## src/rtl/fwd_hazard_unit.sv

```systemverilog
// fwd_hazard_unit: forwarding and hazard detection for the pipelined rv32i core.
// A shadow scoreboard holds one entry per post-decode stage (slot 0 = EX,
// slot 1 = MEM, slot 2 = WB). For the instruction in ID the unit raises a
// combinational stall on load-use / outstanding-load hazards. It also registers
// per-source forwarding selects, so they are valid when that instruction sits in EX.
// Optional feature: define FWD_PERF_CNT_EN to build the saturating stall counter.
// Without it, stall_count is tied to zero.
module fwd_hazard_unit #(
  parameter int DEPTH = 3,
  parameter int NSRC  = 2,
  parameter int REGW  = 5,
  parameter int CNTW  = 32
) (
  input  logic                                  clk,
  input  logic                                  rst,
  input  logic                                  id_valid,
  input  logic [NSRC*REGW-1:0]                  id_rs,
  input  logic [NSRC-1:0]                       id_rs_used,
  input  logic [REGW-1:0]                       id_rd,
  input  logic                                  id_wr_reg,
  input  logic                                  id_is_load,
  input  logic                                  mem_resp,
  input  logic                                  pipe_hold,
  input  logic                                  flush,
  output logic                                  stall_id,
  output logic [NSRC*$clog2(DEPTH+1)-1:0]       fwd_sel,
  output logic [CNTW-1:0]                       stall_count
);

  localparam int SELW = $clog2(DEPTH+1);

  // Scoreboard slots, index 0 is the youngest producer.
  logic [DEPTH-1:0] slot_valid_r;
  logic [DEPTH-1:0] slot_wr_r;
  logic [DEPTH-1:0] slot_load_r;
  logic [DEPTH-1:0] slot_ready_r;
  logic [REGW-1:0]  slot_rd_r [DEPTH];

  logic [NSRC-1:0]      hazard_s;
  logic [NSRC*SELW-1:0] sel_s;
  logic                 stall_s;
  logic                 issue_s;

  // A slot produces rs when it holds a valid register writer of that index.
  // Writes to x0 are never a dependency.
  function automatic logic slot_hit(input logic v, input logic wr,
                                    input logic [REGW-1:0] rd,
                                    input logic [REGW-1:0] rs);
    return v & wr & (rd == rs) & (rs != {REGW{1'b0}});
  endfunction

  // A load's data becomes available in MEM: in slot 1 the same-cycle
  // response counts. Beyond slot 1 every entry is ready.
  function automatic logic slot_is_ready(input int k, input logic is_load,
                                         input logic rdy, input logic resp);
    logic r;
    if (k >= 2) begin
      r = 1'b1;
    end else if (k == 1) begin
      r = ~is_load | rdy | resp;
    end else begin
      r = ~is_load | rdy;
    end
    return r;
  endfunction

  // Per source: find the youngest matching producer, its readiness and the
  // forwarding select it implies once the consumer reaches EX.
  always_comb begin
    hazard_s = {NSRC{1'b0}};
    sel_s    = {(NSRC*SELW){1'b0}};
    for (int i = 0; i < NSRC; i++) begin
      // Walk oldest to youngest so the youngest match is written last.
      for (int k = DEPTH-1; k >= 0; k--) begin
        if (id_rs_used[i] &&
            slot_hit(slot_valid_r[k], slot_wr_r[k], slot_rd_r[k], id_rs[i*REGW +: REGW])) begin
          hazard_s[i] = ~slot_is_ready(k, slot_load_r[k], slot_ready_r[k], mem_resp);
          sel_s[i*SELW +: SELW] = (k + 1 <= DEPTH - 1) ? SELW'(k + 1) : {SELW{1'b0}};
        end else begin
          hazard_s[i] = hazard_s[i];
          sel_s[i*SELW +: SELW] = sel_s[i*SELW +: SELW];
        end
      end
    end
    stall_s = ~rst & id_valid & ~flush & (|hazard_s);
    issue_s = id_valid & ~stall_s & ~flush;
  end

  assign stall_id = stall_s;

  // Scoreboard shift, ID issue into slot 0 and registered forwarding selects.
  always_ff @(posedge clk) begin
    if (rst) begin
      slot_valid_r <= {DEPTH{1'b0}};
      slot_wr_r    <= {DEPTH{1'b0}};
      slot_load_r  <= {DEPTH{1'b0}};
      slot_ready_r <= {DEPTH{1'b0}};
      for (int k = 0; k < DEPTH; k++) begin
        slot_rd_r[k] <= {REGW{1'b0}};
      end
      fwd_sel <= {(NSRC*SELW){1'b0}};
    end else if (!pipe_hold) begin
      for (int k = DEPTH-1; k >= 1; k--) begin
        slot_valid_r[k] <= slot_valid_r[k-1];
        slot_wr_r[k]    <= slot_wr_r[k-1];
        slot_load_r[k]  <= slot_load_r[k-1];
        slot_rd_r[k]    <= slot_rd_r[k-1];
        // Anything leaving MEM is complete, even a load whose response never came.
        slot_ready_r[k] <= (k >= 2) ? 1'b1 : slot_ready_r[k-1];
      end
      slot_valid_r[0] <= issue_s;
      slot_wr_r[0]    <= id_wr_reg;
      slot_load_r[0]  <= id_is_load;
      slot_rd_r[0]    <= id_rd;
      slot_ready_r[0] <= ~id_is_load;
      fwd_sel         <= issue_s ? sel_s : {(NSRC*SELW){1'b0}};
    end else begin
      // Frozen pipe: a response still completes the load waiting in MEM.
      if (mem_resp && slot_valid_r[1] && slot_load_r[1]) begin
        slot_ready_r[1] <= 1'b1;
      end else begin
        slot_ready_r[1] <= slot_ready_r[1];
      end
    end
  end

`ifdef FWD_PERF_CNT_EN
  logic [CNTW-1:0] stall_count_r;

  // Count stall cycles that actually inject a bubble; saturate at all-ones.
  always_ff @(posedge clk) begin
    if (rst) begin
      stall_count_r <= {CNTW{1'b0}};
    end else if (stall_s && !pipe_hold && (stall_count_r != {CNTW{1'b1}})) begin
      stall_count_r <= stall_count_r + {{(CNTW-1){1'b0}}, 1'b1};
    end else begin
      stall_count_r <= stall_count_r;
    end
  end

  assign stall_count = stall_count_r;
`else
  assign stall_count = {CNTW{1'b0}};
`endif

endmodule
```

## config.mk

```make
export PLATFORM = ihp-sg13g2
export DESIGN_NAME = fwd_hazard_unit
export DESIGN_NICKNAME = d
export VERILOG_FILES = /design/src/rtl/fwd_hazard_unit.sv
export SDC_FILE = /design/constraint.sdc
export NUM_CORES = 1
export LEC_CHECK = 0
export BUFFER_PORTS_ARGS = -buffer_cell sg13g2_buf_4
export CELL_PAD_IN_SITES_DETAIL_PLACEMENT = 1
export CELL_PAD_IN_SITES_GLOBAL_PLACEMENT = 1
export CORE_MARGIN = 17
export CORE_UTILIZATION = 35
export DETAILED_ROUTE_END_ITERATION = 8
export PLACE_DENSITY_LB_ADDON = 0.1
export RECOVER_POWER = 50
export SLEW_MARGIN = 20
export SYNTH_ARGS = -nofsm -noshare
export SYNTH_HDL_FRONTEND = slang
export SYNTH_SLANG_ARGS = --single-unit
```

## constraint.sdc

```tcl
create_clock -name clk -period 1.29 [get_ports clk]
set_input_delay 0.129 -clock clk [delete_from_list [all_inputs] [get_ports clk]]
set_output_delay 0.129 -clock clk [all_outputs]
set_load 0.01 [all_outputs]
```

==> results of run 1 <==
==> worst max-delay path by stage <==
stage                     to  cells after the start             from  slack, ps
detailed placement  stall_id                      8         id_rs[1]         -5
CTS                 stall_id                      7  slot_rd_r[0][7]       -120
finish              stall_id                      7  slot_rd_r[0][0]       -130
global placement    stall_id                      7  slot_rd_r[0][7]         40
floorplan           stall_id                      6  slot_rd_r[0][2]        160
global route        stall_id                      7  slot_rd_r[0][7]       -250
==> per-stage QoR <==
stage               std cells  hold WS, ps  cell area [sq um]  setup slack [ps]
floorplan                 235          235               2920               161
finish                    253          103               3350              -132
global placement          241          282               3180              44.3
global route              253         94.7               3350              -247
CTS                       256          101               3350              -122
detailed placement        241          287               3180             -4.65
==> what timing repair did <==
action,4_1_cts,5_1_grt
resized for setup,6,7
setup endpoints to repair,1,5
pin swaps,9,6
setup buffers,8,3
==> worst max-delay path: cells and delay by family, from the launching register on <==
kind / cells / cell delay (ps)
AO/OA/AOI/OAI: 2 / 250
XOR/XNOR: 1 / 110
buffers and inverters: 1 / 80
flip-flops: 1 / 200
AND/OR/NAND/NOR: 3 / 460
==> logic make-up (layout without fill, tap and decap cells) <==
group | count (synthesis) | after routing
XOR/XNOR | 20 | 20
AND/OR/NAND/NOR | 72 | 72
AO/OA/AOI/OAI | 26 | 26
flip-flops | 22 | 22
other | 2 | 54
buffers and inverters | 41 | 59
==> cell usage in the layout (no fill, tap or decap) <==
| cell | count |
|---|---|
| a21o_1 | 3 |
| a21oi_1 | 16 |
| a21oi_2 | 1 |
| a221oi_1 | 1 |
| a22oi_1 | 1 |
| and2_1 | 3 |
| and3_1 | 1 |
| and4_1 | 1 |
| buf_1 | 19 |
| buf_4 | 28 |
| buf_8 | 1 |
| dfrbpq_1 | 15 |
| dfrbpq_2 | 7 |
| dlygate4sd2_1 | 5 |
| inv_1 | 6 |
| nand2_1 | 38 |
| nand2b_1 | 2 |
| nand3_1 | 5 |
| nand3b_1 | 2 |
| nand4_1 | 2 |
| nor2_1 | 7 |
| nor2b_1 | 1 |
| nor2b_2 | 1 |
| nor3_1 | 3 |
| nor4_1 | 2 |
| nor4_2 | 4 |
| o21ai_1 | 4 |
| tiehi | 22 |
| tielo | 32 |
| xnor2_1 | 8 |
| xor2_1 | 12 |
==> flip-flops by register name, summed over array words and instances (netlist names) <==
signal	flops
fwd_sel	4
slot_load_r	2
slot_rd_r	10
slot_ready_r	2
slot_valid_r	2
slot_wr_r	2
==> cell type report <==
type / count / share of cell area, %
inverter: 4 / 0.649
sequential: 22 / 32.5
clock inverter: 2 / 0.324
timing repair buffer: 48 / 16.9
tie: 54 / 11.7
multi-input combinational: 118 / 35.7
clock buffer: 5 / 2.16
==> cells in the mapped netlist, drive strengths merged <==
library cell / count
a21o: 3
a21oi: 17
a221oi: 1
a22oi: 1
and2: 3
and3: 1
and4: 1
buf: 37
dfrbpq: 22
inv: 4
nand2: 38
nand2b: 2
nand3: 5
nand3b: 2
nand4: 2
nor2: 7
nor2b: 2
nor3: 3
nor4: 6
o21ai: 4
tiehi: 1
tielo: 1
xnor2: 8
xor2: 12
==> per-layer routing <==
| layer | part of all wire, % | vias to the layer above | global-route usage, % |
|---|---|---|---|
| Metal3 | 41 | 6 | 8.72 |
| Metal2 | 58 | 515 | 14.8 |
| Metal1 | - | 677 | - |
| Metal4 | 0.12 | 0 | 0 |
| Metal5 | 0 | - | 0 |
==> power by group through the flow <==
stage	sequential (mW)	clock (mW)	combinational [mW]
4_1_cts	0.963	0.321	0.159
2_1_floorplan	0.970	0	0.103
5_1_grt	0.965	0.350	0.185
3_3_place_gp	0.972	0	0.154
6_report	0.964	0.305	0.165
3_5_place_dp	0.973	0	0.157
==> results.txt, run 1 <==
----------------------------------------------------
[Setup path]
  Worst-case register-to-register setup slack ... 90 ps
  Endpoint class of the critical path ... output port
  Worst EP required ... 1160 ps
  Setup crit start kind ... flip-flop
  R2R Path Start ... slot_rd_r[0][0]
  Arrival time at the worst endpoint ... 1290 ps
  Setup CP Type ... reg2out
  Slowest stage delay, CP ... 200 ps
  Peak fanout along the critical path ... 3
  Slowest CP cell ... dfrbpq_2
  Reg2reg end ... slot_valid_r[0]
  R2R depth ... 7
  Cell breakdown of the critical path ... xor2_1 > nor4_2 > nand4_1 > a22oi_1 > o21ai_1 > and2_1 > buf_8

[Route]
  First drt pass iteration count ... 4
  WL Metal4 ... 7 um
  DR WL/cell ... 22.6 um
  Antenna violation net count after detailed routing ... 0
  Overall routed net length ... 5720 um
  Routed wire length on Metal3 ... 2370 um
  Ratio of routed vias to standard cells ... 4.74
  Number of vias in the routed layout ... 1198
  Number of remaining DRC errors ... 0
  DRC marker count from the first detailed-route iteration ... 40
  Post-route Metal2 wirelength ... 3350 um

[STA]
  Accumulated negative setup slack ... -132 ps
  Number of failing hold endpoints at the final stage ... 0
  Clk_skew ... 2.92 ps
  Pins over their fanout limit ... 0
  Tcrit/Tclk final ... 110%
  Worst rel slew slack ... 91.4%
  Unrepaired setup endpoints after global routing ... true
  Post-layout min period ... 1420 ps
  Peak Freq ... 703 MHz
  Slew Limit Fails ... 0
  Setup violators final ... 1
  Transition time of the tightest slew-check pin ... 215 ps
  Setup ws final ... -132 ps

[Clocking]
  Num Clock Sinks ... 22
  Number of buffers inserted by hold repair at cts ... 0
  Worst-Skew Late Latency ... 190 ps
  Maximum root-to-sink buffer count ... 2
  TritonCTS clock tree ... built
  Clock-pin slew on the worst setup and hold paths ... 40 ps
  H-tree levels ... 2
  Clock buffers created by TritonCTS ... 5
  Root Buffer Master ... buf_4

[Logic synthesis]
  Multiplexer fraction of the synthesized cell area ... 0%
  Synth area leader ... dfrbpq_1
  Post-synthesis sequential element count ... 22
  Compound-gate portion of the synthesized area ... 9.98%
  Average cell area after synthesis ... 13.9 sq um
  Area share of xor/xnor cells in the synthesized design ... 11.4%
  Post-synth cell types ... 26
  Ranking of synthesized cells by area ... dfrbpq_1 42%, nand2_1 11%, buf_1 11%
  Portion of synthesized cell area occupied by the leading cell type ... 42.4%
  Dominant combinational cell family by area after synthesis ... simple AND/OR/NAND/NOR gates
  Yosys warnings ... 1
  Simple-gate area share of the yosys netlist ... 24.3%
  Sequential-to-total area share from yosys stat ... 42.4%
  Cell area after synthesis ... 2540 sq um
  Synthesized instance count ... 183

[Final layout]
  Register area ... 1090 sq um
  Count of antenna diodes in the layout ... 0
  Area used by multi-input combinational logic ... 1200 sq um
  Post-layout net count ... 278
  Proportion of layout cells with a drive suffix above 1 ... 16.6%
  Finished Core Util ... 47.5%
  Synth-to-layout area growth ... 31.9%
  Number of filler cells placed in the layout ... 522

[Power and ir drop]
  Relative contribution of combinational cells to total power ... 11.5%
  Pwr dens ... 428 nW/um^2
  Peak supply drop ... 3.83 mV
  Internal power ... 1.17 mW
  Sequential Power Share ... 67.2%
  Proportion of total power due to net switching ... 18.4%
  Clock network fraction of total power ... 21.3%
  Final Total Pwr ... 1.43 mW
  Leakage power of the design ... 220 nW
  Reported net switching power ... 0.264 mW

[GRT]
  Grt total ovfl ... 0
  Global-route wire length before repair ... 8860 um
  Global-route usage over all layers ... 5.70%
  Number of antenna violations at the first check in global routing ... 0
  Largest net degree at the start of global routing ... 9
  Via count of the first global-routing pass ... 1341

[Die]
  Total Die Area ... 14200 sq um
  Initial core utilization ... 36.0%
  Vertical die dimension ... 119 um
  Floorplan core area ... 7070 sq um
  Die width ... 119 um
  Tap Count ... 0
  Top-level port count ... 62
  Core Rows ... 22

[Hold path]
  Classification of the worst-slack hold path ... in2reg
  Min-Delay Endpoint ... slot_rd_r[0][9]
  Hold path startpoint ... rst
  Number of stages on the worst hold path ... 2

[Placed design]
  Weighted congestion reported at the end of routability-driven placement ... 0.500
  Number of port buffers ... 29
  Half-perimeter wire length after placement ... 4790 um

[Flow run]
  Max-Cap Viols ... 0

[Status]
  Failing checks ... negative setup slack
  Result of the run ... finished with violations

----------------------------------------------------
(Power assumes the default switching activity.)
==> inputs of run 2 (changes only) <==
CORE_UTILIZATION = 37   (was 35)
==> run 2 against run 1 <==
The run still ends with negative setup slack unresolved. Core utilization is 4.2 points higher. Flip-flop and latch count is the same. Register-to-register slack about the same.
==> results.txt, run 2 (same netlist as run 1, synthesis figures left out) <==
----------------------------------------------------
[Route]
  Ratio of routed vias to standard cells ... 4.80 (was 4.74)
  Antenna violation net count after detailed routing ... 0 (unchanged)
  DRC marker count from the first detailed-route iteration ... 87 (was 40)
  Routed wire length on Metal3 ... 2240 um (was 2370 um)
  DR WL/cell ... 23.1 um (was 22.6 um)
  First drt pass iteration count ... 4 (unchanged)
  Post-route Metal2 wirelength ... 3490 um (was 3350 um)
  Number of remaining DRC errors ... 0 (unchanged)
  Overall routed net length ... 5900 um (was 5720 um)
  Number of vias in the routed layout ... 1225 (was 1198)
  WL Metal4 ... 170 um (was 7 um)

[Placed design]
  Weighted congestion reported at the end of routability-driven placement ... 0.499 (was 0.500)
  Half-perimeter wire length after placement ... 4800 um (was 4790 um)
  Number of cells after detailed placement ... 240 (was 241)
  Number of port buffers ... 29 (unchanged)

[STA]
  Worst rel slew slack ... 92.1% (was 91.4%)
  Transition time of the tightest slew-check pin ... 198 ps (was 215 ps)
  Setup violators final ... 1 (unchanged)
  Post-layout min period ... 1400 ps (was 1420 ps)
  Tcrit/Tclk final ... 108% (was 110%)
  Slew Limit Fails ... 0 (unchanged)
  Unrepaired setup endpoints after global routing ... true (unchanged)
  Setup ws final ... -107 ps (was -132 ps)
  Accumulated negative setup slack ... -107 ps (was -132 ps)
  Peak Freq ... 716 MHz (was 703 MHz)
  Number of failing hold endpoints at the final stage ... 0 (unchanged)
  Clk_skew ... 2.60 ps (was 2.92 ps)
  Pins over their fanout limit ... 0 (unchanged)

[Die]
  Die width ... 117 um (was 119 um)
  Floorplan core area ... 6550 sq um (was 7070 sq um)
  Vertical die dimension ... 117 um (was 119 um)
  Total Die Area ... 13700 sq um (was 14200 sq um)
  Tap Count ... 0 (unchanged)
  Top-level port count ... 62 (unchanged)
  Initial core utilization ... 38.8% (was 36.0%)
  Core Rows ... 21 (was 22)

[GRT]
  Grt total ovfl ... 0 (unchanged)
  Global-route wire length before repair ... 9310 um (was 8860 um)
  Via count of the first global-routing pass ... 1348 (was 1341)
  Largest net degree at the start of global routing ... 9 (unchanged)
  Number of antenna violations at the first check in global routing ... 0 (unchanged)
  Global-route usage over all layers ... 6.21% (was 5.70%)

[Clocking]
  Num Clock Sinks ... 22 (unchanged)
  Number of buffers inserted by hold repair at cts ... 0 (unchanged)
  Worst-Skew Late Latency ... 200 ps (was 190 ps)
  Root Buffer Master ... buf_4 (unchanged)
  Clock buffers created by TritonCTS ... 5 (unchanged)
  H-tree levels ... 2 (unchanged)
  Clock-pin slew on the worst setup and hold paths ... 50 ps (was 40 ps)
  TritonCTS clock tree ... built (unchanged)
  Maximum root-to-sink buffer count ... 2 (unchanged)

[Final layout]
  Number of standard cells in the layout, taps in and fillers out ... 255 (was 253)
  Number of filler cells placed in the layout ... 475 (was 522)
  Count of antenna diodes in the layout ... 0 (unchanged)
  Number of flip-flops under the largest register name ... 10 (unchanged)
  Commonest non-fill, non-tap cell in the layout ... nand2_1 (unchanged)
  Proportion of layout cells with a drive suffix above 1 ... 19.6% (was 16.6%)
  Post-layout net count ... 280 (was 278)
  Registers with the most flip-flops ... slot_rd_r: 10 flops, fwd_sel: 4 flops (unchanged)
  Synth-to-layout area growth ... 33.1% (was 31.9%)
  Register ranked first by flip-flop count ... slot_rd_r (unchanged)
  Top library cells by usage in the layout, fill and taps aside ... 38 x nand2_1, 32 x tielo, 28 x buf_4 (unchanged)

[Power and ir drop]
  Pwr dens ... 426 nW/um^2 (was 428 nW/um^2)
  Final Total Pwr ... 1.44 mW (was 1.43 mW)
  Peak supply drop ... 3.19 mV (was 3.83 mV)
  Leakage power of the design ... 187 nW (was 220 nW)

[Setup path]
  Peak fanout along the critical path ... 3 (unchanged)
  Worst EP required ... 1160 ps (about the same)
  Endpoint class of the critical path ... output port (unchanged)
  Arrival time at the worst endpoint ... 1270 ps (was 1290 ps)
  Setup CP Type ... reg2out (unchanged)
  Setup crit start kind ... flip-flop (unchanged)

[Flow run]
  Max-Cap Viols ... 0 (unchanged)

[Hold path]
  Classification of the worst-slack hold path ... in2reg (unchanged)

[Status]
  Failing checks ... negative setup slack (unchanged)
  Result of the run ... finished with violations (unchanged)

----------------------------------------------------
==> run 2: cell count changes in the layout (fill, tap and decap cells not counted) <==
cell      previous run  this run
buf_2                0         1
buf_1               19        20
nor2_1               7         6
nor2_2               0         1
dfrbpq_1            15         9
dfrbpq_2             7        13
==> run 2: worst max-delay path: stages, from the launching register on <==
cell and delay [ps]:
dfrbpq_2 210, xnor2_1 90, nand4_1 150, nor4_2 180, a22oi_1 110, o21ai_1 120, and2_1 130, buf_8 80
==> run 2: worst paths after layout <==
kind | start | to | slack (ps) | cells past startpoint
worst max-delay path | slot_rd_r[0][9] | stall_id | -110 | 7
worst min-delay path | rst | slot_rd_r[0][0] | 90 | 2
worst max register to register | slot_rd_r[0][4] | fwd_sel[2] | 80 | 8
worst min register to register | fwd_sel[2] | fwd_sel[2] | 280 | 2
==> run 2: final cells by class <==
class	count	area, sq um	share of cell area, %
inverter	4	21.8	0.643
timing repair buffer	50	584	17.3
sequential	22	1100	32.5
clock inverter	2	10.9	0.322
clock buffer	5	72.6	2.14
tie	54	392	11.6
multi-input combinational	118	1200	35.5
==> run 2: repair_timing <==
action / 4_1_cts / 5_1_grt
resized for setup: 11 / 9
setup buffers: 6 / 7
pin swaps: 11 / 8
setup endpoints to repair: 1 / 5
==> run 2: through the flow <==
step / area [sq um] / worst slack (ps) / hold slack, ps / util [%]
floorplan: 2920 / 161 / 235 / -
global placement: 3170 / 38.7 / 279 / 48.4
detailed placement: 3170 / 14.2 / 287 / 48.4
CTS: 3340 / -136 / 83.1 / 51.0
global route: 3390 / -226 / 73.3 / 51.7
finish: 3390 / -107 / 87.5 / 51.7
==> run 2: where the power goes <==
group	internal [mW]	total (mW)	switching [mW]
clock network	0.148	0.309	0.161
registers	0.953	0.967	0.0140
logic	0.0717	0.167	0.0951
==> run 2: routing by layer <==
layer	up-vias	track usage, %	share of wire [%]
Metal2	523	17.3	59
Metal1	681	-	-
Metal4	0	0	2.9
Metal3	21	8.65	38
Metal5	-	0	0
==> inputs of run 3 (changes only) <==
CORE_UTILIZATION = 38   (was 37)
CTS_BUF_LIST = sg13g2_buf_4 sg13g2_buf_8   (was unset)
==> run 3 against run 2 <==
The flow still finishes with violations (negative setup slack). Sequential share of layout area decreased by 0.64 points. Setup slack got worse by 42 ps. Global-route usage increased by 0.32 points. Combinational power about the same. Critical path type is now reg2reg. Critical endpoint is now fwd_sel[1].
==> results.txt, run 3 (same netlist as run 1, synthesis figures left out) <==
----------------------------------------------------
[Clocking]
  Num Clock Sinks ... 22 (unchanged)
  TritonCTS clock tree ... built (unchanged)
  Maximum root-to-sink buffer count ... 2 (unchanged)
  Worst-Skew Late Latency ... 200 ps (about the same)
  Number of buffers inserted by hold repair at cts ... 0 (unchanged)
  H-tree levels ... 2 (unchanged)
  Clock buffers created by TritonCTS ... 5 (unchanged)
  Clock-pin slew on the worst setup and hold paths ... 50 ps (about the same)
  Root Buffer Master ... buf_4 (unchanged)

[Route]
  DRC marker count from the first detailed-route iteration ... 67 (was 87)
  Number of vias in the routed layout ... 1278 (was 1225)
  Overall routed net length ... 6130 um (was 5900 um)
  Antenna violation net count after detailed routing ... 0 (unchanged)
  First drt pass iteration count ... 4 (unchanged)
  Ratio of routed vias to standard cells ... 4.88 (was 4.80)
  Number of remaining DRC errors ... 0 (unchanged)
  DR WL/cell ... 23.4 um (was 23.1 um)

[Setup path]
  Worst EP required ... 1380 ps (was 1160 ps)
  Cell seen most often among critical-path stages ... buf_1
  Kind of cell with the highest combined delay on the critical path ... buffers and inverters (was simple AND/OR/NAND/NOR gates)
  Slowest stage delay, CP ... 210 ps (about the same)
  Number of buffer and inverter instances along the worst setup path ... 7 (was 1)
  Slowest CP cell ... dfrbpq_2 (unchanged)
  Setup crit start kind ... flip-flop (unchanged)
  Arrival time at the worst endpoint ... 1530 ps (was 1270 ps)
  Cell breakdown of the critical path ... xor2_1 > nor4_2 > nand3b_1 > buf_1 > buf_1 > buf_1 > buf_1 > buf_1 > buf_1 > buf_1 > and2_1 > a21o_1 (was xnor2_1 > nand4_1 > nor4_2 > a22oi_1 > o21ai_1 > and2_1 > buf_8)
  Setup CP Type ... reg2reg (was reg2out)
  Endpoint class of the critical path ... flip-flop (was output port)
  Peak fanout along the critical path ... 4 (was 3)

[Die]
  Tap Count ... 0 (unchanged)
  Top-level port count ... 62 (unchanged)
  Floorplan core area ... 6440 sq um (was 6550 sq um)
  Initial core utilization ... 39.5% (was 38.8%)
  Die width ... 116 um (was 117 um)
  Total Die Area ... 13400 sq um (was 13700 sq um)
  Vertical die dimension ... 116 um (was 117 um)
  Core Rows ... 21 (unchanged)

[Final layout]
  Top library cells by usage in the layout, fill and taps aside ... 38 x nand2_1, 32 x tielo, 29 x buf_4 (was 38 x nand2_1, 32 x tielo, 28 x buf_4)
  Register ranked first by flip-flop count ... slot_rd_r (unchanged)
  Finished layout cell area ... 3430 sq um (was 3390 sq um)
  Post-layout net count ... 287 (was 280)
  Registers with the most flip-flops ... slot_rd_r: 10 flops, fwd_sel: 4 flops (unchanged)
  Commonest non-fill, non-tap cell in the layout ... nand2_1 (unchanged)
  Proportion of layout cells with a drive suffix above 1 ... 18.7% (was 19.6%)
  Synth-to-layout area growth ... 34.7% (was 33.1%)
  Count of antenna diodes in the layout ... 0 (unchanged)
  Number of flip-flops under the largest register name ... 10 (unchanged)

[Flow run]
  Max-Cap Viols ... 0 (unchanged)

[Hold path]
  Classification of the worst-slack hold path ... in2reg (unchanged)

[GRT]
  Largest net degree at the start of global routing ... 9 (unchanged)
  Global-route usage over all layers ... 6.53% (was 6.21%)
  Global-route wire length before repair ... 9530 um (was 9310 um)
  Grt total ovfl ... 0 (unchanged)
  Number of antenna violations at the first check in global routing ... 0 (unchanged)
  Via count of the first global-routing pass ... 1423 (was 1348)

[STA]
  Tcrit/Tclk final ... 112% (was 108%)
  Accumulated negative setup slack ... -295 ps (was -107 ps)
  Clk_skew ... 5.70 ps (was 2.60 ps)
  Transition time of the tightest slew-check pin ... 214 ps (was 198 ps)
  Setup ws final ... -149 ps (was -107 ps)
  Worst rel slew slack ... 91.5% (was 92.1%)
  Number of failing hold endpoints at the final stage ... 0 (unchanged)
  Pins over their fanout limit ... 0 (unchanged)
  Unrepaired setup endpoints after global routing ... true (unchanged)
  Post-layout min period ... 1440 ps (was 1400 ps)
  Peak Freq ... 695 MHz (was 716 MHz)
  Setup violators final ... 2 (was 1)
  Slew Limit Fails ... 0 (unchanged)

[Status]
  Failing checks ... negative setup slack (unchanged)
  Result of the run ... finished with violations (unchanged)

[Placed design]
  Placed standard-cell area ... 3190 sq um (was 3170 sq um)
  Half-perimeter wire length after placement ... 4760 um (was 4800 um)
  Number of port buffers ... 29 (unchanged)
  Weighted congestion reported at the end of routability-driven placement ... 0.515 (was 0.499)
  Post-Place Worst Slack ... 33.8 ps (was 14.2 ps)

[Power and ir drop]
  Leakage power of the design ... 172 nW (was 187 nW)
  Peak supply drop ... 2.39 mV (was 3.19 mV)
  Pwr dens ... 424 nW/um^2 (was 426 nW/um^2)

----------------------------------------------------
==> run 3: cell count changes in the layout (fill, tap and decap cells not counted), sizes merged <==
cell | before | now
buf | 50 | 58
dlygate4sd2 | 5 | 4
==> run 3: layer usage <==
metal | GRT usage (%) | vias up | routed length, um
Metal1 | - | 695 | -
Metal2 | 18.1 | 557 | 3600
Metal3 | 8.90 | 26 | 2350
Metal4 | 0.457 | 0 | 182
Metal5 | 0 | - | 0
==> run 3: cell type report <==
type / count / area, sq um
fillers: 488 / 3010
multi-input cells: 118 / 1210
flip-flops and latches: 22 / 1090
repair buffers: 57 / 622
tie cells: 54 / 392
clock buffers: 5 / 72.6
inverters: 4 / 21.8
clock inverters: 2 / 10.9
==> run 3: per-stage QoR <==
stage	power [mW]	util (%)	std cells	hold WS [ps]
6_report	1.45	53.2	262	75.8
2_1_floorplan	1.07	-	235	235
3_3_place_gp	1.13	49.6	243	281
3_5_place_dp	1.13	49.6	243	287
4_1_cts	1.46	53.8	268	71.2
5_1_grt	1.52	53.2	262	61.7
==> run 3: final timing paths <==
path / slack [ps] / end / from / cells past startpoint
max: -150 / fwd_sel[1] / slot_rd_r[0][1] / 12
min: 80 / slot_rd_r[0][0] / rst / 2
max reg2reg: -150 / fwd_sel[1] / slot_rd_r[0][1] / 12
min reg2reg: 300 / fwd_sel[2] / fwd_sel[2] / 2
==> run 3: report_power, final <==
part | internal [mW] | switching, mW
sequential | 0.951 | 0.0128
combinational | 0.0718 | 0.0955
clock | 0.148 | 0.172
==> run 3: timing repair <==
action                     CTS  global route
setup buffers               18             6
gates resized for setup     14             3
pin swaps                   10            10
setup endpoints to repair    1             6
gates cloned                 0             0
==> run 3: worst reg2reg max path: stages, from the launching register on <==
cell and delay, ps:
dfrbpq_2 210, xor2_1 110, nor4_2 140, nand3b_1 180, buf_1 110, buf_1 60
buf_1 70, buf_1 70, buf_1 70, buf_1 70, buf_1 60, and2_1 70
a21o_1 100
